This run uses the ASAP7 PDK with modified .lib files. The gates' delay, capacitance and power values were changed, so the results differ from those of the original ASAP7. The other PDK files (.lef, .gds, wire RC) are unchanged.

`src/rtl/decode_scoreboard.sv`:
```
// Issue gate between decode and execute: tracks in-flight register writers
// per destination and holds back instructions with RAW/WAW or budget hazards.
module decode_scoreboard #(
  parameter int AWIDTH       = 5,
  parameter int CWIDTH       = 2,
  parameter int MAX_INFLIGHT = 4,
  parameter int SWIDTH       = 16,
  localparam int NREG        = 1 << AWIDTH,
  localparam int IWIDTH      = $clog2(MAX_INFLIGHT + 1)
) (
  input  logic              sb_clk,
  input  logic              sb_rst,
  input  logic              sb_i_valid,
  input  logic              sb_i_ready,
  input  logic              sb_i_use_rs,
  input  logic              sb_i_use_rt,
  input  logic [AWIDTH-1:0] sb_i_addr_rs,
  input  logic [AWIDTH-1:0] sb_i_addr_rt,
  input  logic              sb_i_wr_en,
  input  logic [AWIDTH-1:0] sb_i_addr_wr,
  input  logic              sb_i_wb_en,
  input  logic [AWIDTH-1:0] sb_i_wb_addr,
  output logic              sb_o_issue,
  output logic              sb_o_stall,
  output logic [NREG-1:0]   sb_o_pending,
  output logic [IWIDTH-1:0] sb_o_inflight,
  output logic [SWIDTH-1:0] sb_o_stall_cnt,
  output logic              sb_o_err
);

  localparam logic [IWIDTH-1:0] MAX_IF = IWIDTH'(MAX_INFLIGHT);

  logic [CWIDTH-1:0] cnt_arr [NREG];
  logic [NREG-1:0]   pending_reg;
  logic [IWIDTH-1:0] inflight_reg;
  logic [SWIDTH-1:0] stall_cnt_reg;
  logic              err_reg;

  logic hz_rs, hz_rt, wr_eff, waw, full;
  logic issue, stall, inc_wr;
  logic wb_nz, wb_hit, wb_spurious;

  // Hazards look only at registered counts; a writeback in the same cycle
  // does not bypass, which keeps issue free of any path through retirement.
  always_comb begin
    hz_rs       = sb_i_use_rs & (sb_i_addr_rs != '0) & (cnt_arr[sb_i_addr_rs] != '0);
    hz_rt       = sb_i_use_rt & (sb_i_addr_rt != '0) & (cnt_arr[sb_i_addr_rt] != '0);
    wr_eff      = sb_i_wr_en & (sb_i_addr_wr != '0);
    waw         = wr_eff & (cnt_arr[sb_i_addr_wr] == '1);
    full        = wr_eff & (inflight_reg == MAX_IF);
    issue       = ~sb_rst & sb_i_valid & sb_i_ready & ~hz_rs & ~hz_rt & ~waw & ~full;
    stall       = ~sb_rst & sb_i_valid & ~issue;
    inc_wr      = issue & wr_eff;
    wb_nz       = sb_i_wb_en & (sb_i_wb_addr != '0);
    wb_hit      = wb_nz & (cnt_arr[sb_i_wb_addr] != '0);
    wb_spurious = wb_nz & (cnt_arr[sb_i_wb_addr] == '0);
  end

  // Register 0 never moves: inc_wr and wb_hit both exclude address 0.
  generate
    for (genvar gi = 0; gi < NREG; gi++) begin : g_reg
      logic [CWIDTH-1:0] cnt_reg;
      logic [CWIDTH-1:0] cnt_next;
      logic              up, dn;

      always_comb begin
        up = inc_wr & (sb_i_addr_wr == AWIDTH'(gi));
        dn = wb_hit & (sb_i_wb_addr == AWIDTH'(gi));
        cnt_next = cnt_reg;
        if (up && !dn)
          cnt_next = cnt_reg + 1'b1;
        else if (dn && !up)
          cnt_next = cnt_reg - 1'b1;
      end

      always_ff @(posedge sb_clk) begin
        if (sb_rst) begin
          cnt_reg         <= '0;
          pending_reg[gi] <= 1'b0;
        end else begin
          cnt_reg         <= cnt_next;
          pending_reg[gi] <= (cnt_next != '0);
        end
      end

      assign cnt_arr[gi] = cnt_reg;
    end
  endgenerate

  always_ff @(posedge sb_clk) begin
    if (sb_rst) begin
      inflight_reg  <= '0;
      stall_cnt_reg <= '0;
      err_reg       <= 1'b0;
    end else begin
      if (inc_wr && !wb_hit)
        inflight_reg <= inflight_reg + 1'b1;
      else if (wb_hit && !inc_wr)
        inflight_reg <= inflight_reg - 1'b1;
      if (stall && (stall_cnt_reg != '1))
        stall_cnt_reg <= stall_cnt_reg + 1'b1;
      if (wb_spurious)
        err_reg <= 1'b1;
    end
  end

  assign sb_o_issue     = issue;
  assign sb_o_stall     = stall;
  assign sb_o_pending   = pending_reg;
  assign sb_o_inflight  = inflight_reg;
  assign sb_o_stall_cnt = stall_cnt_reg;
  assign sb_o_err       = err_reg;

endmodule
```
`config.mk`:
```
export PLATFORM = asap7
export DESIGN_NAME = decode_scoreboard
export DESIGN_NICKNAME = d
export VERILOG_FILES = /design/src/rtl/decode_scoreboard.sv
export SDC_FILE = /design/constraint.sdc
export NUM_CORES = 1
export LEC_CHECK = 0
export ABC_AREA = 0
export BC_NLDM_LIB_FILES = /design/modified/asap7sc7p5t_AO_RVT_FF_nldm_211120.lib /design/modified/asap7sc7p5t_INVBUF_RVT_FF_nldm_220122.lib /design/modified/asap7sc7p5t_OA_RVT_FF_nldm_211120.lib /design/modified/asap7sc7p5t_SIMPLE_RVT_FF_nldm_211120.lib /design/modified/asap7sc7p5t_SEQ_RVT_FF_nldm_220123.lib
export BUFFER_PORTS_ARGS = -buffer_cell BUFx2_ASAP7_75t_R
export CAP_MARGIN = 25
export CORE_ASPECT_RATIO = 1.5
export CORE_MARGIN = 1
export CORE_UTILIZATION = 45
export CORNER = BC
export CTS_CLUSTER_SIZE = 8
export DETAILED_ROUTE_END_ITERATION = 8
export GPL_TIMING_DRIVEN = 0
export PLACE_DENSITY = 0.69
export SETUP_SLACK_MARGIN = 30.0
export SLEW_MARGIN = 15
export SYNTH_ARGS = -nofsm -noshare
export SYNTH_HDL_FRONTEND = slang
export SYNTH_SLANG_ARGS = --single-unit
```
`constraint.sdc`:
```
# times in ps, capacitances in fF
create_clock -name sb_clk -period 280 [get_ports sb_clk]
set_input_delay 56 -clock sb_clk [delete_from_list [all_inputs] [get_ports sb_clk]]
set_output_delay 56 -clock sb_clk [all_outputs]
set_load 0.5 [all_outputs]
```
`asap7_excerpts/config.mk`:
```
# Some lines of asap7/config.mk
# The design's config.mk overrides what is set with ?=.
export DONT_USE_CELLS          = *x1p*_ASAP7* *xp*_ASAP7*
export DONT_USE_CELLS          += SDF* ICG*
export MIN_ROUTING_LAYER       ?= M2
export MIN_CLK_ROUTING_LAYER   ?= M4
export MAX_ROUTING_LAYER       ?= M7
```
`asap7_excerpts/tech.lef`:
```
# Some lines of asap7/lef/asap7_tech_1x_201209.lef
LAYER M1
  TYPE ROUTING ;
  DIRECTION VERTICAL ;
  PITCH 0.036 ;
  WIDTH 0.018 ;
END M1
LAYER M2
  TYPE ROUTING ;
  DIRECTION HORIZONTAL ;
  WIDTH 0.018 ;
  PITCH 0.045 0.036 ;
END M2
LAYER M3
  TYPE ROUTING ;
  DIRECTION VERTICAL ;
  PITCH 0.036 ;
  WIDTH 0.018 ;
END M3
LAYER M4
  TYPE ROUTING ;
  DIRECTION HORIZONTAL ;
  PITCH 0.048 ;
  WIDTH 0.024 ;
END M4
LAYER M5
  TYPE ROUTING ;
  DIRECTION VERTICAL ;
  PITCH 0.048 ;
  WIDTH 0.024 ;
END M5
LAYER M6
  TYPE ROUTING ;
  DIRECTION HORIZONTAL ;
  PITCH 0.064 ;
  WIDTH 0.032 ;
END M6
LAYER M7
  TYPE ROUTING ;
  DIRECTION VERTICAL ;
  PITCH 0.064 ;
  WIDTH 0.032 ;
  TYPE ROUTING ;
  DIRECTION VERTICAL ;
END M7
# Some lines of asap7/lef/asap7sc7p5t_28_R_1x_220121a.lef
SITE asap7sc7p5t
  CLASS CORE ;
  SIZE 0.054 BY 0.270 ;
END asap7sc7p5t
```
`asap7_excerpts/setRC.tcl`:
```
# Some lines of asap7/setRC.tcl
# kohm/um and fF/um, for estimates until the routed wires are extracted.
set_layer_rc -layer M2 -resistance 4.62311E-02 -capacitance 1.84542E-01
set_layer_rc -layer M3 -resistance 3.63251E-02 -capacitance 1.53955E-01
set_layer_rc -layer M4 -resistance 2.03083E-02 -capacitance 1.89434E-01
set_layer_rc -layer M5 -resistance 1.93005E-02 -capacitance 1.71593E-01
set_layer_rc -layer M6 -resistance 1.18619E-02 -capacitance 1.76146E-01
set_layer_rc -layer M7 -resistance 1.25311E-02 -capacitance 1.47030E-01
set_wire_rc -signal -resistance 3.23151E-02 -capacitance 1.73323E-01
set_wire_rc -clock -resistance 5.13971E-02 -capacitance 1.44549E-01
```
`asap7_excerpts/modified/cells.lib`:
```
/* Modified .lib (not the original ASAP7 values) */
/* An excerpt, not the whole library; the values are the modified ones that the flow read. Cells:
   for some kinds of gate, the type with the most instances after synthesis of run 1. It also covers
   part of the worst setup path after synthesis of run 1. Some of that path's arcs have their delay
   table, with only the index points near the path's slews and loads. Of an arc's conditions, only
   those that set its delay on the path are kept. The other tables are samples, cut to their first
   index points. Units and nominal conditions, the same in each file, are given once. Other cells,
   attributes and tables are omitted. */
/* /design/modified/asap7sc7p5t_AO_RVT_FF_nldm_211120.lib (modified) */
library (asap7sc7p5t_AO_RVT_FF_nldm_211120) {
  delay_model : table_lookup;
  capacitive_load_unit (1,ff);
  leakage_power_unit : "1pW";
  time_unit : "1ps";
  voltage_unit : "1V";
  nom_voltage : 0.77;
  lu_table_template (delay_template_7x7_x1) {
    variable_1 : input_net_transition;
    variable_2 : total_output_net_capacitance;
  }
  cell (AO21x1_ASAP7_75t_R) {
    area : 0.08748;
    leakage_power () {
      value : 157.469;
    }
    pin (Y) {
      direction : output;
      function : "(A1 * A2) + (B)";
    }
    pin (A1) {
      direction : input;
      capacitance : 0.700609;
    }
    pin (A2) {
      direction : input;
      capacitance : 0.716615;
    }
    pin (B) {
      direction : input;
      capacitance : 0.716943;
    }
  }
  cell (AOI211x1_ASAP7_75t_R) {
    area : 0.17496;
    pin (Y) {
      direction : output;
      function : "(!A1 * !B * !C) + (!A2 * !B * !C)";
      timing () {
        related_pin : "A1";
        timing_sense : negative_unate;
        timing_type : combinational;
        cell_rise (delay_template_7x7_x1) {
          index_1 ("5, 10");
          index_2 ("0.72, 1.44");
          values ( \
            "9.04905, 11.6392", \
            "10.0368, 12.6388" \
          );
        }
      }
    }
    pin (A1) {
      direction : input;
      capacitance : 1.03482;
    }
    pin (A2) {
      direction : input;
      capacitance : 1.12661;
    }
    pin (B) {
      direction : input;
      capacitance : 1.10183;
    }
    pin (C) {
      direction : input;
      capacitance : 1.19744;
    }
  }
}
/* /design/modified/asap7sc7p5t_INVBUF_RVT_FF_nldm_220122.lib (modified) */
library (asap7sc7p5t_INVBUF_RVT_FF_nldm_211120) {
  lu_table_template (delay_template_7x7_x1) {
    variable_1 : input_net_transition;
    variable_2 : total_output_net_capacitance;
  }
  cell (BUFx2_ASAP7_75t_R) {
    area : 0.0729;
    leakage_power () {
      value : 109.593;
    }
    pin (Y) {
      direction : output;
      function : "A";
      timing () {
        related_pin : "A";
        timing_sense : positive_unate;
        timing_type : combinational;
        cell_fall (delay_template_7x7_x1) {
          index_1 ("5, 10, 20");
          index_2 ("2.88, 5.76, 11.52");
          values ( \
            "10.9238, 13.5947, 18.4541", \
            "12.0716, 14.7219, 19.5798", \
            "14.2656, 16.9178, 21.7462" \
          );
        }
      }
    }
    pin (A) {
      direction : input;
      capacitance : 0.559731;
    }
  }
  cell (INVx1_ASAP7_75t_R) {
    area : 0.04374;
    leakage_power () {
      value : 37.8348;
    }
    pin (Y) {
      direction : output;
      function : "!A";
      timing () {
        related_pin : "A";
        timing_sense : negative_unate;
        timing_type : combinational;
        cell_rise (delay_template_7x7_x1) {
          index_1 ("10, 20, 40");
          index_2 ("0.72, 1.44, 2.88");
          values ( \
            "6.28242, 8.33379, 11.9588", \
            "8.25202, 10.9769, 15.2706", \
            "11.0035, 14.6169, 20.3687" \
          );
        }
      }
    }
    pin (A) {
      direction : input;
      capacitance : 0.813622;
    }
  }
}
/* /design/modified/asap7sc7p5t_OA_RVT_FF_nldm_211120.lib (modified) */
library (asap7sc7p5t_OA_RVT_FF_nldm_211120) {
  lu_table_template (delay_template_7x7_x1) {
    variable_1 : input_net_transition;
    variable_2 : total_output_net_capacitance;
  }
  power_lut_template (power_template_7x7_x1) {
    variable_1 : input_transition_time;
    variable_2 : total_output_net_capacitance;
  }
  cell (OA211x2_ASAP7_75t_R) {
    area : 0.11664;
    leakage_power () {
      value : 172.496;
    }
    pin (Y) {
      direction : output;
      function : "(A1 * B * C) + (A2 * B * C)";
      internal_power () {
        related_pin : "C";
        when : "(!A1 * A2 * B)";
        rise_power (power_template_7x7_x1) {
          index_1 ("5, 10, 20");
          index_2 ("1.44, 2.88");
          values ( \
            "0.266058, 0.273013", \
            "0.263591, 0.270311", \
            "0.260528, 0.266206" \
          );
        }
      }
    }
    pin (A1) {
      direction : input;
      capacitance : 0.454579;
    }
    pin (A2) {
      direction : input;
      capacitance : 0.479152;
    }
    pin (B) {
      direction : input;
      capacitance : 0.367094;
    }
    pin (C) {
      direction : input;
      capacitance : 0.375699;
    }
  }
  cell (OAI21x1_ASAP7_75t_R) {
    area : 0.11664;
    pin (Y) {
      direction : output;
      function : "(!A1 * !A2) + (!B)";
      timing () {
        related_pin : "B";
        timing_sense : negative_unate;
        timing_type : combinational;
        when : "(!A1 * A2)";
        cell_fall (delay_template_7x7_x1) {
          index_1 ("5, 10");
          index_2 ("1.44, 2.88, 5.76");
          values ( \
            "6.27886, 8.60405, 13.207", \
            "7.40013, 9.71518, 14.3495" \
          );
        }
      }
    }
    pin (A1) {
      direction : input;
      capacitance : 1.04094;
    }
    pin (A2) {
      direction : input;
      capacitance : 0.906293;
    }
    pin (B) {
      direction : input;
      capacitance : 1.15827;
    }
  }
}
/* /design/modified/asap7sc7p5t_SIMPLE_RVT_FF_nldm_211120.lib (modified) */
library (asap7sc7p5t_SIMPLE_RVT_FF_nldm_250407) {
  lu_table_template (delay_template_7x7) {
    variable_1 : input_net_transition;
    variable_2 : total_output_net_capacitance;
  }
  power_lut_template (power_template_7x7) {
    variable_1 : input_transition_time;
    variable_2 : total_output_net_capacitance;
  }
  cell (AND3x1_ASAP7_75t_R) {
    area : 0.08748;
    cell_leakage_power : 117.358;
    leakage_power () {
      value : 117.358;
    }
    pin (Y) {
      direction : output;
      function : "(A * B * C)";
      timing () {
        related_pin : "A";
        timing_sense : positive_unate;
        timing_type : combinational;
        cell_rise (delay_template_7x7) {
          index_1 ("10, 20");
          index_2 ("0.72, 1.44");
          values ( \
            "12.6383, 14.5301", \
            "14.488, 16.3897" \
          );
        }
      }
    }
    pin (A) {
      direction : input;
      capacitance : 0.640256;
    }
    pin (B) {
      direction : input;
      capacitance : 0.600198;
    }
    pin (C) {
      direction : input;
      capacitance : 0.632509;
    }
  }
  cell (FAx1_ASAP7_75t_R) {
    area : 0.20412;
    cell_leakage_power : 244.322;
    leakage_power () {
      value : 244.322;
    }
    pin (CON) {
      direction : output;
      function : "(!A * !B) + (!A * !CI) + (!B * !CI)";
      timing () {
        related_pin : "CI";
        timing_sense : negative_unate;
        timing_type : combinational;
        when : "(A * !B)";
        cell_fall (delay_template_7x7) {
          index_1 ("20, 40");
          index_2 ("0.72, 1.44");
          values ( \
            "18.7211, 22.5772", \
            "23.4933, 28.5764" \
          );
        }
      }
    }
    pin (SN) {
      direction : output;
      function : "(A * B * !CI) + (A * !B * CI) + (!A * B * CI) + (!A * !B * !CI)";
    }
    pin (A) {
      direction : input;
      capacitance : 2.14544;
    }
    pin (B) {
      direction : input;
      capacitance : 2.35408;
    }
    pin (CI) {
      direction : input;
      capacitance : 1.73385;
    }
  }
  cell (NAND2x1_ASAP7_75t_R) {
    area : 0.08748;
    cell_leakage_power : 76.6739;
    leakage_power () {
      value : 76.6739;
    }
    pin (Y) {
      direction : output;
      function : "(!A) + (!B)";
      timing () {
        related_pin : "A";
        timing_sense : negative_unate;
        timing_type : combinational;
        cell_rise (delay_template_7x7) {
          index_1 ("5, 10");
          index_2 ("0.72, 1.44");
          values ( \
            "5.19581, 6.53732", \
            "6.29397, 7.64349" \
          );
        }
      }
    }
    pin (A) {
      direction : input;
      capacitance : 0.917133;
    }
    pin (B) {
      direction : input;
      capacitance : 0.918467;
    }
  }
  cell (NOR2x1_ASAP7_75t_R) {
    area : 0.08748;
    cell_leakage_power : 60.0935;
    leakage_power () {
      value : 60.0935;
    }
    pin (Y) {
      direction : output;
      function : "(!A * !B)";
    }
    pin (A) {
      direction : input;
      capacitance : 1.11123;
    }
    pin (B) {
      direction : input;
      capacitance : 1.12627;
    }
  }
  cell (NOR3x1_ASAP7_75t_R) {
    area : 0.16038;
    pin (Y) {
      direction : output;
      function : "(!A * !B * !C)";
      timing () {
        related_pin : "A";
        timing_sense : negative_unate;
        timing_type : combinational;
        cell_rise (delay_template_7x7) {
          index_1 ("10, 20");
          index_2 ("2.88, 5.76");
          values ( \
            "9.80212, 15.1955", \
            "11.8587, 17.2695" \
          );
        }
      }
    }
    pin (A) {
      direction : input;
      capacitance : 1.46393;
    }
    pin (B) {
      direction : input;
      capacitance : 1.42442;
    }
    pin (C) {
      direction : input;
      capacitance : 1.38434;
    }
  }
  cell (OR2x2_ASAP7_75t_R) {
    area : 0.08748;
    pin (Y) {
      direction : output;
      function : "(A) + (B)";
      timing () {
        related_pin : "A";
        timing_sense : positive_unate;
        timing_type : combinational;
        cell_rise (delay_template_7x7) {
          index_1 ("5, 10, 20");
          index_2 ("1.44, 2.88");
          values ( \
            "10.7128, 12.4793", \
            "11.8833, 13.6452", \
            "14.0894, 15.8513" \
          );
        }
      }
    }
    pin (A) {
      direction : input;
      capacitance : 0.476519;
    }
    pin (B) {
      direction : input;
      capacitance : 0.474795;
    }
  }
  cell (OR3x1_ASAP7_75t_R) {
    area : 0.08748;
    cell_leakage_power : 139.789;
    leakage_power () {
      value : 139.789;
    }
    pin (Y) {
      direction : output;
      function : "(A) + (B) + (C)";
    }
    pin (A) {
      direction : input;
      capacitance : 0.542567;
    }
    pin (B) {
      direction : input;
      capacitance : 0.508945;
    }
    pin (C) {
      direction : input;
      capacitance : 0.536402;
    }
  }
  cell (TIELOx1_ASAP7_75t_R) {
    area : 0.04374;
    cell_leakage_power : 1.64235;
    leakage_power () {
      value : 1.64235;
    }
    pin (L) {
      direction : output;
      function : "0";
    }
  }
  cell (XNOR2x2_ASAP7_75t_R) {
    area : 0.16038;
    cell_leakage_power : 168.258;
    leakage_power () {
      value : 168.258;
    }
    pin (Y) {
      direction : output;
      function : "(A * B) + (!A * !B)";
      timing () {
        related_pin : "A";
        timing_sense : non_unate;
        timing_type : combinational;
        cell_rise (delay_template_7x7) {
          index_1 ("5, 10, 20");
          index_2 ("1.44, 2.88");
          values ( \
            "14.1, 15.6418", \
            "14.8857, 16.4312", \
            "16.2608, 17.8043" \
          );
        }
      }
      internal_power () {
        related_pin : "B";
        rise_power (power_template_7x7) {
          index_1 ("5, 10");
          index_2 ("1.44, 2.88, 5.76");
          values ( \
            "1.25563, 1.27545, 1.29227", \
            "1.24364, 1.26227, 1.28012" \
          );
        }
      }
    }
    pin (A) {
      direction : input;
      capacitance : 1.11471;
    }
    pin (B) {
      direction : input;
      capacitance : 1.04477;
    }
  }
}
/* /design/modified/asap7sc7p5t_SEQ_RVT_FF_nldm_220123.lib (modified) */
library (asap7sc7p5t_SEQ_RVT_FF_nldm_220123) {
  lu_table_template (delay_template_7x7) {
    variable_1 : input_net_transition;
    variable_2 : total_output_net_capacitance;
  }
  power_lut_template (passive_power_template_7x1) {
    variable_1 : input_transition_time;
  }
  cell (DFFHQNx1_ASAP7_75t_R) {
    area : 0.2916;
    leakage_power () {
      value : 330.029;
    }
    pin (QN) {
      direction : output;
      function : "IQN";
      timing () {
        related_pin : "CLK";
        timing_sense : non_unate;
        timing_type : rising_edge;
        cell_rise (delay_template_7x7) {
          index_1 ("5, 10");
          index_2 ("0.72, 1.44, 2.88");
          values ( \
            "40.1683, 44.1326, 50.6142", \
            "42.0401, 45.957, 52.4459" \
          );
        }
      }
    }
    pin (CLK) {
      direction : input;
      capacitance : 0.52723;
      internal_power () {
        when : "(!D * !QN)";
        fall_power (passive_power_template_7x1) {
          index_1 ("5, 10, 20");
          values ( \
            "0.481759, 0.47787, 0.474409" \
          );
        }
      }
    }
    pin (D) {
      direction : input;
      capacitance : 0.627563;
    }
    ff (IQN,IQNN) {
      clocked_on : "CLK";
      next_state : "!D";
    }
  }
}
```
Results with the modified .lib:
# == Use of the excerpt's cells after synthesis of run 1 ==
# synth_cell_usage
lib_cell,count,total_area_um2
DFFHQNx1,113,32.951
INVx1,106,4.636
BUFx2,80,5.832
NAND2x1,71,6.211
AND3x1,66,5.774
OA211x2,64,7.465
XNOR2x2,56,8.981
OR3x1,54,4.724
AO21x1,43,3.762
OR2x2,31,2.712
NOR2x1,30,2.624
OAI21x1,16,1.866
AOI211x1,10,1.750
NOR3x1,4,0.642
FAx1,1,0.204
TIELOx1,1,0.044
other types (25),290,34.423
all cells,1036,124.601

# == Worst setup path after synthesis of run 1, arc by arc ==
# No wires, ideal clock.
# synth_launch
path_kind,input to register
port_arrival_ps,56.0
# synth_path_arcs
lib_cell,pins,edge_in_out,input_slew_ps,output_load_fF,cell_delay_ps
BUFx3,A -> Y,fall -> fall,0.0,9.63,12.7
BUFx2,A -> Y,fall -> fall,13.3,5.75,15.4
OA211x2,A1 -> Y,fall -> fall,12.1,0.72,17.7
AO21x1,B -> Y,fall -> fall,7.4,0.52,14.0
OR4x1,D -> Y,fall -> fall,5.9,0.36,18.1
OA211x2,B -> Y,fall -> fall,6.0,1.02,19.8
AO211x2,B -> Y,fall -> fall,8.1,2.72,18.6
BUFx2,A -> Y,fall -> fall,10.2,6.82,15.7
NOR3x1,A -> Y,fall -> rise,13.9,3.76,12.2
FAx1,CI -> CON,rise -> fall,20.2,0.81,19.3
INVx1,A -> Y,fall -> rise,29.9,1.18,11.7
AND3x1,A -> Y,rise -> rise,14.0,1.16,14.5
OAI21x1,B -> Y,rise -> fall,8.5,1.62,7.4
AOI211x1,A1 -> Y,fall -> rise,10.0,0.47,9.1
OR2x2,A -> Y,rise -> rise,12.8,0.63,11.5
# synth_path_end
arrival_ps,273.8
required_time_ps,262.4
setup_slack_ps,-11.4

Results with the modified .lib:
==> results of run 1 <==
## report_power, final
| group | internal (mW) | leakage (nW) | total [mW] | switching [mW] |
|---|---|---|---|---|
| logic | 0.161 | 136 | 0.319 | 0.158 |
| registers | 0.412 | 43.6 | 0.417 | 0.00451 |
| clock network | 0.618 | 6.83 | 0.899 | 0.280 |
| total | 1.19 | 187 | 1.63 | 0.443 |
## cell usage after synthesis, types with 2 or more instances
library cell  number
NAND3x1           24
AO32x1             5
AO22x1             2
NAND2x1           71
OR2x2             31
INVx1            106
AOI21x1           36
XNOR2x2           56
BUFx6f             3
AO33x2             3
NOR3x1             4
AO21x1            43
AND3x1            66
OA221x2            2
OAI21x1           16
OR4x1             49
OA31x2            16
OA211x2           64
AND4x1            12
BUFx3              5
AND2x2            61
OA21x2            33
DFFHQNx1         113
AO221x1            6
OAI22x1            2
AOI211x1          10
NOR2x1            30
OR3x1             54
XOR2x2             4
XNOR2x1            2
OR5x1             18
BUFx2             80
## metal layers
metal / routed length (um) / global-route usage [%] / share of wire [%] / vias up
M2: 1137 / 24.83 / 29 / 5901
M3: 2090 / 29.78 / 53 / 857
M6: 0 / 0 / 0 / 0
M1: - / - / - / 3998
M7: 0 / 0 / 0 / -
M4: 390 / 2.836 / 9.9 / 190
M5: 337 / 8.112 / 8.5 / 0
## repair_timing
| action | in CTS | in global routing |
|---|---|---|
| gates cloned | 5 | 1 |
| pin swaps | 49 | 65 |
| gates resized for setup | 105 | 34 |
| setup endpoints to repair | 103 | 107 |
| setup buffers | 75 | 16 |
## layout by cell type (no fill, tap or decap), types with 28 or more instances in the layout
master	instances
AND3x1	64
NAND2x1	67
OA211x2	64
OR2x2	31
DFFHQNx2	28
BUFx2	122
OR4x1	49
BUFx3	89
OR3x1	52
NOR2x1	30
OA21x2	33
AOI21x1	36
XNOR2x2	56
BUFx6f	33
DFFHQNx1	85
AND2x2	60
AO21x1	43
INVx1	101
## stage by stage
stage                     setup WS (ps)  util, %
after floorplan                   1.981        -
after global placement           -25.65    49.59
after detailed placement         -24.14    49.59
after CTS                        -18.98    55.59
after global routing             -24.57    56.70
final                            -19.09    56.70
## cell families (layout without fill, tap and decap cells)
family / after synthesis / in the layout
adder cells (fa/ha/maj): 1 / 1
XOR/XNOR: 62 / 62
flip-flops: 113 / 113
buffers and inverters: 195 / 399
AO/OA/AOI/OAI: 242 / 242
AND/OR/NAND/NOR: 422 / 422
other: 1 / 1
## critical path, cell delays in order (launching register included)
cell and delay (ps):
DFFHQNx2 54, NAND2x1 9, OA211x2 18, AO221x1 20
OA211x2 17, OA211x2 21, AO211x2 19, BUFx6f 10
OA21x2 12, BUFx3 9, BUFx3 8
## worst max-delay path by stage
stage | startpoint | endpoint | slack, ps | cells after the start
after global placement | sb_i_addr_wr[1] | sb_o_inflight[2]$_SDFFE_PP0P_ | -26 | 16
after global routing | g_reg[24].cnt_reg[0]$_SDFF_PP0_ | sb_o_stall | -25 | 10
after floorplan | sb_i_addr_wr[0] | sb_o_inflight[2]$_SDFFE_PP0P_ | 2 | 16
after detailed placement | sb_i_addr_wr[1] | sb_o_inflight[2]$_SDFFE_PP0P_ | -24 | 16
final | g_reg[24].cnt_reg[0]$_SDFF_PP0_ | sb_o_stall | -19 | 10
after CTS | g_reg[24].cnt_reg[0]$_SDFF_PP0_ | sb_o_stall | -19 | 10
## area by class of cell
| class | instances | area [um2] | area share (%) |
|---|---|---|---|
| well taps | 150 | 4.374 | 2.811 |
| repair buffers | 173 | 15.97 | 10.26 |
| flip-flops and latches | 113 | 33.36 | 21.44 |
| multi-input cells | 727 | 81.31 | 52.25 |
| inverters | 107 | 4.797 | 3.083 |
| tie cells | 1 | 0.04374 | 0.02811 |
| plain buffers | 88 | 9.973 | 6.409 |
| clock buffers | 24 | 5.336 | 3.429 |
| clock inverters | 7 | 0.4520 | 0.2905 |
==> metrics.md, run 1 <==
| Metric | Value |
|---|---|
| Vias per cell | `between 7 and 8` |
| Max Clock Freq | `between 3000 and 4000 MHz` |
| Sum Neg Setup Slack | `-38.91 ps` |
| Pre-antenna DRT Iters | `4` |
| Post-synth top area share | `26.45%` |
| Vias in the first global route | `9860` |
| Syn Area/Cell | `between 0.1 and 0.15 um2` |
| Reg2reg end | `sb_o_inflight[2]$_SDFFE_PP0P_` |
| Power density over the cells | `10500 mW/mm2` |
| Min-Delay Path Class | `in2reg` |
| Initial Util | `about 45%` |
| Dpl cells | `about 1.3k` |
| Slew Viols, Final | `0` |
| Cts bufs inserted | `17` |
| Startpoint types | `register` |
| Hold Path End | `g_reg[24].cnt_reg[1]$_SDFF_PP0_` |
| I/O pin count | `82` |
| Fin cells | `~1.4k` |
| First-pass GRT wire length | `around 5700 um` |
| Nets | `roughly 1.3k` |
| Via Count | `roughly 11k` |
| # diodes | `0` |
| Simple-gate share of the synthesized area | `around a third` |
| Max-cap violation count | `0` |
| Post-synthesis compound-gate area fraction | `about a quarter` |
| Status | `complete, but fails checks` |
| Core area | `between 200 and 300 um2` |
| RD Place Congestion | `between 0.6 and 0.7` |
| CTS Buffer Depth | `2` |
| FF+latch count, synth | `about 110` |
| Syn Std Cell Area | `~120 um2` |
| WL final | `between 3000 and 4000 um` |
| Final Cell Area | `roughly 160 um2` |
| Hold path startpoint | `sb_rst` |
| Starting DRT DRC Count | `~320` |
| Relative slew slack | `between 80% and 90%` |
| Drt wl/cell | `~2.8 um` |
| H-Tree Depth | `4` |
| Largest net degree at the start of global routing | `17` |
| Yosys cell types | `between 40 and 50` |
| FILL cells | `1478` |
| Post-CTS Hold Fix Bufs | `0` |
| Area Overhead vs Synth | `24.89%` |
| Setup CP Type | `reg2out` |
| Clk Latency, worst-skew pair | `approximately 44 ps` |
| Area leader, netlist | `DFFHQNx1` |
| Least-Margin Pin Slew | `a little over 50 ps` |
| Final worst slack | `-19.09 ps` |
| Post-synthesis xor/xnor area fraction | `under 10%` |
| Max FFs per register | `62` |
| Mapped Nets | `between 1k and 1.5k` |
| Sequential share of the synthesized area | `between 20% and 30%` |
| Most used DFF post-synth | `DFFHQNx1` |
| Row count | `between 70 and 80` |
| CP endpoint kind | `output pin` |
| Pwr Total | `1.634 mW` |
| Critical path data arrival time | `~240 ps` |
| Final setup viols | `3` |
| Yosys warnings | `1` |
| HPWL after detailed placement | `roughly 2800 um` |
| DIE AREA | `~350 um2` |
| Setup Skew | `around 3.5 ps` |
| Largest cells by area after synthesis | `DFFHQNx1, XNOR2x2, OA211x2` |
| Violated checks | `setup timing` |
| R2R Setup Slk | `-2 ps` |
| FFs w/ async S/R, synth | `0%` |
| Peak VDD IR | `between 4 and 5 mV` |
| Largest family of logic cells by synthesized area | `simple AND/OR/NAND/NOR gates` |
| Adder-Cell Fraction of Synth Area | `less than 1%` |
| Cells on worst reg2reg path | `16` |
| Routed Antenna Nets | `0` |
| Worst Hold Path Cells | `3` |
| Die H | `approximately 22 um` |
| Clk sink count | `113` |
| CTS tree | `built` |
| CP Max Fanout | `3` |
| Total track usage | `a little over an eighth` |
| Crit path time final | `around 300 ps` |
| Placed instance area | `roughly 140 um2` |
| RSZ-0062 raised after global routing | `yes` |
| Grt ovf | `0` |
| Final Hold Fails | `0` |
| Share of cells above drive strength 1 | `49.44%` |
| Crit Reg-Reg Startpoint | `g_reg[24].cnt_reg[0]$_SDFF_PP0_` |
| Fin crit share | `106.8%` |
| Clock transition at path regs | `10 ps` |
| Hold slack | `30.52 ps` |
| Die X | `15.59 um` |
| DRC Markers | `0` |
| Static Leakage | `~190 nW` |
| Clock root buffer | `BUFx4` |
| Syn Inst Count | `1036` |
| Critical Path RT | `around 220 ps` |
| Port Buf Inserts | `76` |
No activity file was read; power rests on OpenSTA's default activity.
==> inputs of run 2 (changes only) <==
Settings changed: CORE_MARGIN 1 to 2.5.
Results with the modified .lib:
==> metrics.md, run 2 (synthesized netlist as in run 1, its figures left out) <==
| Metric | Value |
|---|---|
| Status | `complete, but fails checks` |
| Violated checks | `setup timing` |
| Area Overhead vs Synth | `25.02%` |
| Drt wl/cell | `2.894 um` |
| Register area | `33.34 um2` |
| CP Max Fanout | `3` |
| Min-Delay Path Class | `in2reg` |
| Grt ovf | `0` |
| Cells on worst reg2reg path | `16` |
| FILL cells | `about 1.5k` |
| Max Clock Freq | `3377 MHz` |
| Vias per cell | `~8` |
| Setup CP Type | `reg2out` |
| RSZ-0062 raised after global routing | `yes` |
| Commonest non-fill, non-tap cells in the layout | `BUFx2, INVx1, BUFx3, DFFHQNx1` |
| Fin crit share | `105.8%` |
| Die H | `approximately 25 um` |
| Post-CTS Hold Fix Bufs | `0` |
| Die X | `approximately 19 um` |
| DIE AREA | `471.7 um2` |
| Slowest stage cell, crit path | `DFFHQNx2` |
| Pre-antenna DRT Iters | `6` |
| Placed instance area | `roughly 140 um2` |
| Total track usage | `10.03%` |
| Relative slew slack | `about 84%` |
| Least-Margin Pin Slew | `slightly above 50 ps` |
| Final Cell Area | `155.8 um2` |
| Largest net degree at the start of global routing | `17` |
| Critical path data arrival time | `roughly 240 ps` |
| Setup Skew | `slightly below 3 ps` |
| Final Hold Fails | `0` |
| Final setup viols | `3` |
| Clk sink count | `~110` |
| Worst slack, placed | `-26.23 ps` |
| Clk Latency, worst-skew pair | `between 40 and 50 ps` |
| Hold Path End | `g_reg[24].cnt_reg[1]$_SDFF_PP0_` |
| Initial Util | `between 40 and 50%` |
| Hold slack | `30.27 ps` |
| Pwr Total | `about 1.7 mW` |
| Peak VDD IR | `between 4 and 5 mV` |
| Routed Antenna Nets | `0` |
| Static Leakage | `about 190 nW` |
| Nets | `around 1.3k` |
| H-Tree Depth | `4` |
| CTS tree | `built` |
| Clock transition at path regs | `about 8.2 ps` |
| Starting DRT DRC Count | `261` |
| Share of cells above drive strength 1 | `between 40% and 50%` |
| Core area | `between 200 and 300 um2` |
| Row count | `74` |
| Vias in the first global route | `9889` |
| Reg2reg end | `sb_o_inflight[2]$_SDFFE_PP0P_` |
| R2R Setup Slk | `-5 ps` |
| Multi-input gate area in the final layout | `between 80 and 90 um2` |
| Clock root buffer | `BUFx4` |
| CP cell instances | `NAND2x1 -> OA211x2 -> AO221x1 -> OA211x2 -> OA211x2 -> AO211x2 -> BUFx6f -> OA21x2 -> BUFx3 -> BUFx6f` |
| Cts bufs inserted | `17` |
| Slew Viols, Final | `0` |
| Fin cells | `~1.4k` |
| Power density over the cells | `~11000 mW/mm2` |
| # diodes | `0` |
| Worst Hold Path Cells | `3` |
| I/O pin count | `between 80 and 90` |
| CTS Buffer Depth | `2` |
| Crit path time final | `296.1 ps` |
| Hold path startpoint | `sb_rst` |
| Critical Path RT | `around 220 ps` |
| RD Place Congestion | `about 0.65` |
| Startpoint types | `register` |
| Port Buf Inserts | `76` |
| Crit Reg-Reg Startpoint | `g_reg[24].cnt_reg[0]$_SDFF_PP0_` |
| Max FFs per register | `62` |
| Final worst slack | `-16.13 ps` |
| Via Count | `between 10k and 15k` |
| Dpl cells | `1260` |
| Largest stage delay, worst path | `53 ps` |
| DRC Markers | `0` |
| Commonest non-fill, non-tap cell in the layout | `BUFx2` |
| WL final | `~4000 um` |
| First-pass GRT wire length | `5726 um` |
| Max-cap violation count | `0` |
| HPWL after detailed placement | `slightly below 3000 um` |
| Most frequent CP cell | `OA211x2` |
| CP endpoint kind | `output pin` |
==> run 2: changes by cell type in the layout (fill, tap and decap cells not counted), moves of 2 or more <==
cell	delta
BUFx12f	-2
NAND2x2	+2
NAND2x1	-2
INVx2	-3
BUFx3	+4
BUFx2	-2
BUFx4f	+4
==> run 2: worst max-delay path, delay by kind of cell (launching register included) <==
kind / cells / cell delay, ps
AO/OA/AOI/OAI: 6 / 107
buffers and inverters: 3 / 26
AND/OR/NAND/NOR: 1 / 8
flip-flops: 1 / 53
==> run 2: what timing repair did <==
item / in CTS / in global routing
setup buffers: 67 / 24
endpoints found under the setup margin: 102 / 91
pin swaps: 62 / 54
gates resized for setup: 76 / 51
endpoints found under the hold margin: 0 / 0
cloned: 3 / 4
==> run 2: report_power, final <==
part	internal [mW]	switching (mW)	total [mW]
Combinational	0.166	0.158	0.324
Clock	0.692	0.282	0.974
Sequential	0.412	0.00449	0.417
==> run 2: per-stage QoR <==
stage / TNS [ps] / util [%]
2_1_floorplan: 0 / -
3_3_place_gp: -251.5 / 50.44
3_5_place_dp: -243.7 / 50.44
4_1_cts: -37.72 / 55.93
5_1_grt: -54.70 / 57.75
6_report: -35.79 / 57.75
==> run 2: layout make-up <==
cell class | count | share of cell area (%)
multi-input combinational | 727 | 52.20
sequential | 113 | 21.41
timing repair buffer | 174 | 10.29
buffer | 88 | 6.187
clock buffer | 27 | 3.884
inverter | 107 | 3.070
tap | 148 | 2.770
clock inverter | 4 | 0.1685
tie | 1 | 0.02808
==> run 2: worst max path at each step <==
stage	start	cells after the start	endpoint	slack [ps]
finish	g_reg[24].cnt_reg[0]$_SDFF_PP0_	10	sb_o_stall	-16
global route	g_reg[24].cnt_reg[0]$_SDFF_PP0_	10	sb_o_stall	-23
CTS	g_reg[24].cnt_reg[0]$_SDFF_PP0_	10	sb_o_stall	-19
detailed placement	sb_i_addr_wr[1]	16	sb_o_inflight[2]$_SDFFE_PP0P_	-26
global placement	sb_i_addr_wr[1]	16	sb_o_inflight[2]$_SDFFE_PP0P_	-27
floorplan	sb_i_addr_wr[0]	16	sb_o_inflight[2]$_SDFFE_PP0P_	2
==> run 2: metal layers <==
metal	global-route usage, %	part of all wire (%)	wire length [um]	vias to the layer above
M5	5.676	7.8	315	4
M6	0	0.075	3	0
M2	17.39	29	1151	5950
M1	-	-	-	4000
M3	22.55	53	2135	840
M7	0	0	0	-
M4	2.911	10	414	197
==> inputs of run 3 (changes only) <==
==> constraint.sdc (replaced) <==
# times in ps, capacitances in fF
create_clock -name sb_clk -period 280 [get_ports sb_clk]
set_input_delay 28 -clock sb_clk [delete_from_list [all_inputs] [get_ports sb_clk]]
set_output_delay 28 -clock sb_clk [all_outputs]
set_load 0.5 [all_outputs]
Results with the modified .lib:
==> metrics.md, run 3 (synthesized netlist as in run 1, its figures left out) <==
| Metric | Value |
|---|---|
| Setup Skew | `~14 ps` |
| Worst Hold Path Cells | `4` |
| Status | `completed` |
| Setup CP Type | `reg2reg` |
| Commonest non-fill, non-tap cell in the layout | `BUFx2` |
| Initial Util | `a little under half` |
| Clock root buffer | `BUFx4` |
| Port Buf Inserts | `76` |
| Min-Delay Path Class | `in2reg` |
| Via Count | `approximately 11k` |
| Least-Margin Pin Slew | `~56 ps` |
| RSZ-0062 raised after global routing | `yes` |
| Critical path data arrival time | `about 310 ps` |
| Fin crit share | `99.77%` |
| Cts bufs inserted | `17` |
| Placed instance area | `134.7 um2` |
| Startpoint types | `register` |
| Drt wl/cell | `about 2.9 um` |
| Clock transition at path regs | `between 7 and 8 ps` |
| RD Place Congestion | `about 0.64` |
| Slowest stage cell, crit path | `DFFHQNx1` |
| Reg2reg end | `sb_o_inflight[2]$_SDFFE_PP0P_` |
| Peak VDD IR | `4.740 mV` |
| Die X | `around 19 um` |
| I/O pin count | `82` |
| Clk sink count | `between 100 and 150` |
| Grt ovf | `0` |
| R2R Setup Slk | `~0.63 ps` |
| WL final | `4017 um` |
| Cells on worst reg2reg path | `15` |
| DRC Markers | `0` |
| Crit Reg-Reg Startpoint | `g_reg[28].cnt_reg[1]$_SDFF_PP0_` |
| Power density over the cells | `10890 mW/mm2` |
| M3 WL | `between 2000 and 2500 um` |
| Starting DRT DRC Count | `about 240` |
| Critical Path RT | `between 300 and 400 ps` |
| Total track usage | `under 10%` |
| CP Max Fanout | `6` |
| Final setup viols | `0` |
| M4 WL | `approximately 440 um` |
| Largest stage delay, worst path | `57 ps` |
| Crit path time final | `279.4 ps` |
| CTS tree | `built` |
| Pre-antenna DRT Iters | `4` |
| Hold path startpoint | `sb_rst` |
| Hold Path End | `g_reg[24].cnt_reg[1]$_SDFF_PP0_` |
| Max FFs per register | `between 60 and 70` |
| # diodes | `0` |
| Relative slew slack | `just over 80%` |
| Sum Neg Setup Slack | `0 ps` |
| Area Overhead vs Synth | `23.59%` |
| DIE AREA | `471.7 um2` |
| First-pass GRT wire length | `about 5700 um` |
| Slew Viols, Final | `0` |
| Max Clock Freq | `3579 MHz` |
| Core area | `269.7 um2` |
| Vias in the first global route | `just under 10k` |
| Final Cell Area | `between 150 and 200 um2` |
| CP cell instances | `AOI21x1 -> AO21x1 -> AO21x1 -> OA211x2 -> OA211x2 -> AO211x2 -> BUFx6f -> BUFx6f -> NOR3x2 -> FAx1 -> INVx1 -> AND3x1 -> OAI21x1 -> AOI211x1 -> OR2x2` |
| Vias per cell | `approximately 8` |
| CTS Buffer Depth | `2` |
| Routed Antenna Nets | `0` |
| Static Leakage | `184.4 nW` |
| Share of cells above drive strength 1 | `49.32%` |
| Wl on M2 | `1184 um` |
| Nets | `roughly 1.3k` |
| H-Tree Depth | `4` |
| Final Hold Fails | `0` |
| Clk Latency, worst-skew pair | `52 ps` |
| Max-cap violation count | `0` |
| Largest net degree at the start of global routing | `17` |
| CP endpoint kind | `register` |
| Row count | `between 70 and 80` |
| Die H | `around 25 um` |
| HPWL after detailed placement | `2872 um` |
| Commonest non-fill, non-tap cells in the layout | `BUFx2, BUFx3, INVx1, DFFHQNx1, NAND2x1` |
## run 3: worst max path at each step
| stage | from | endpoint | slack (ps) | cells past startpoint |
|---|---|---|---|---|
| 2_1_floorplan | g_reg[28].cnt_reg[0]$_SDFF_PP0_ | sb_o_inflight[2]$_SDFFE_PP0P_ | 11 | 14 |
| 3_3_place_gp | g_reg[24].cnt_reg[0]$_SDFF_PP0_ | sb_o_inflight[2]$_SDFFE_PP0P_ | -12 | 14 |
| 3_5_place_dp | g_reg[24].cnt_reg[0]$_SDFF_PP0_ | sb_o_inflight[2]$_SDFFE_PP0P_ | -11 | 14 |
| 4_1_cts | g_reg[24].cnt_reg[0]$_SDFF_PP0_ | sb_o_stall | 8 | 10 |
| 5_1_grt | g_reg[19].cnt_reg[0]$_SDFF_PP0_ | sb_o_inflight[2]$_SDFFE_PP0P_ | -5 | 15 |
| 6_report | g_reg[28].cnt_reg[1]$_SDFF_PP0_ | sb_o_inflight[2]$_SDFFE_PP0P_ | 0.6 | 15 |
## run 3: routing by layer
metal	vias to the layer above	GRT usage [%]	part of all wire (%)
M4	156	2.902	11
M6	2	0	0
M5	2	4.961	6.4
M2	5939	18.08	29
M3	873	22.16	53
M1	4024	-	-
M7	-	0	0.025
## run 3: timing repair
action                                 CTS  global route
hold buffers                             2             2
cloned                                   1             0
gates resized for setup                 86            31
setup buffers                           67            38
endpoints found under the hold margin    2             1
pin swaps                               38            74
setup endpoints to repair              105            99
## run 3: metrics by stage
stage                     utilization [%]  worst slack, ps  hold WS [ps]  total power [mW]  instances
after floorplan                         -            11.15         31.41            0.6115       1036
after detailed placement            49.94           -11.33         45.16            0.6656       1260
after global routing                57.09           -4.999         5.432             1.711       1401
after CTS                           55.23            8.307         1.282             1.646       1361
after global placement              49.94           -11.74         44.58            0.6651       1260
final                               57.09           0.6301         6.405             1.677       1401
## run 3: area by class of cell
| type | count | area (um2) |
|---|---|---|
| clock inverters | 5 | 0.3062 |
| plain buffers | 88 | 8.136 |
| repair buffers | 186 | 16.01 |
| inverters | 107 | 4.695 |
| tie cells | 1 | 0.04374 |
| flip-flops and latches | 113 | 33.34 |
| multi-input cells | 727 | 81.21 |
| clock buffers | 26 | 5.934 |
| well taps | 148 | 4.316 |
| fillers | 1474 | 115.7 |
## run 3: worst max-delay path, delay by kind of cell (launching register included)
| kind | cells | cell delay [ps] |
|---|---|---|
| compound gates | 8 | 115 |
| flops | 1 | 57 |
| simple gates | 3 | 34 |
| buf+inv | 3 | 34 |
| fa+ha+maj | 1 | 16 |
## run 3: power by group
part           total, mW  switching (mW)  internal, mW
Combinational      0.289           0.152         0.137
Sequential         0.416         0.00464         0.412
Clock              0.971           0.284         0.687
Total               1.68           0.440          1.24
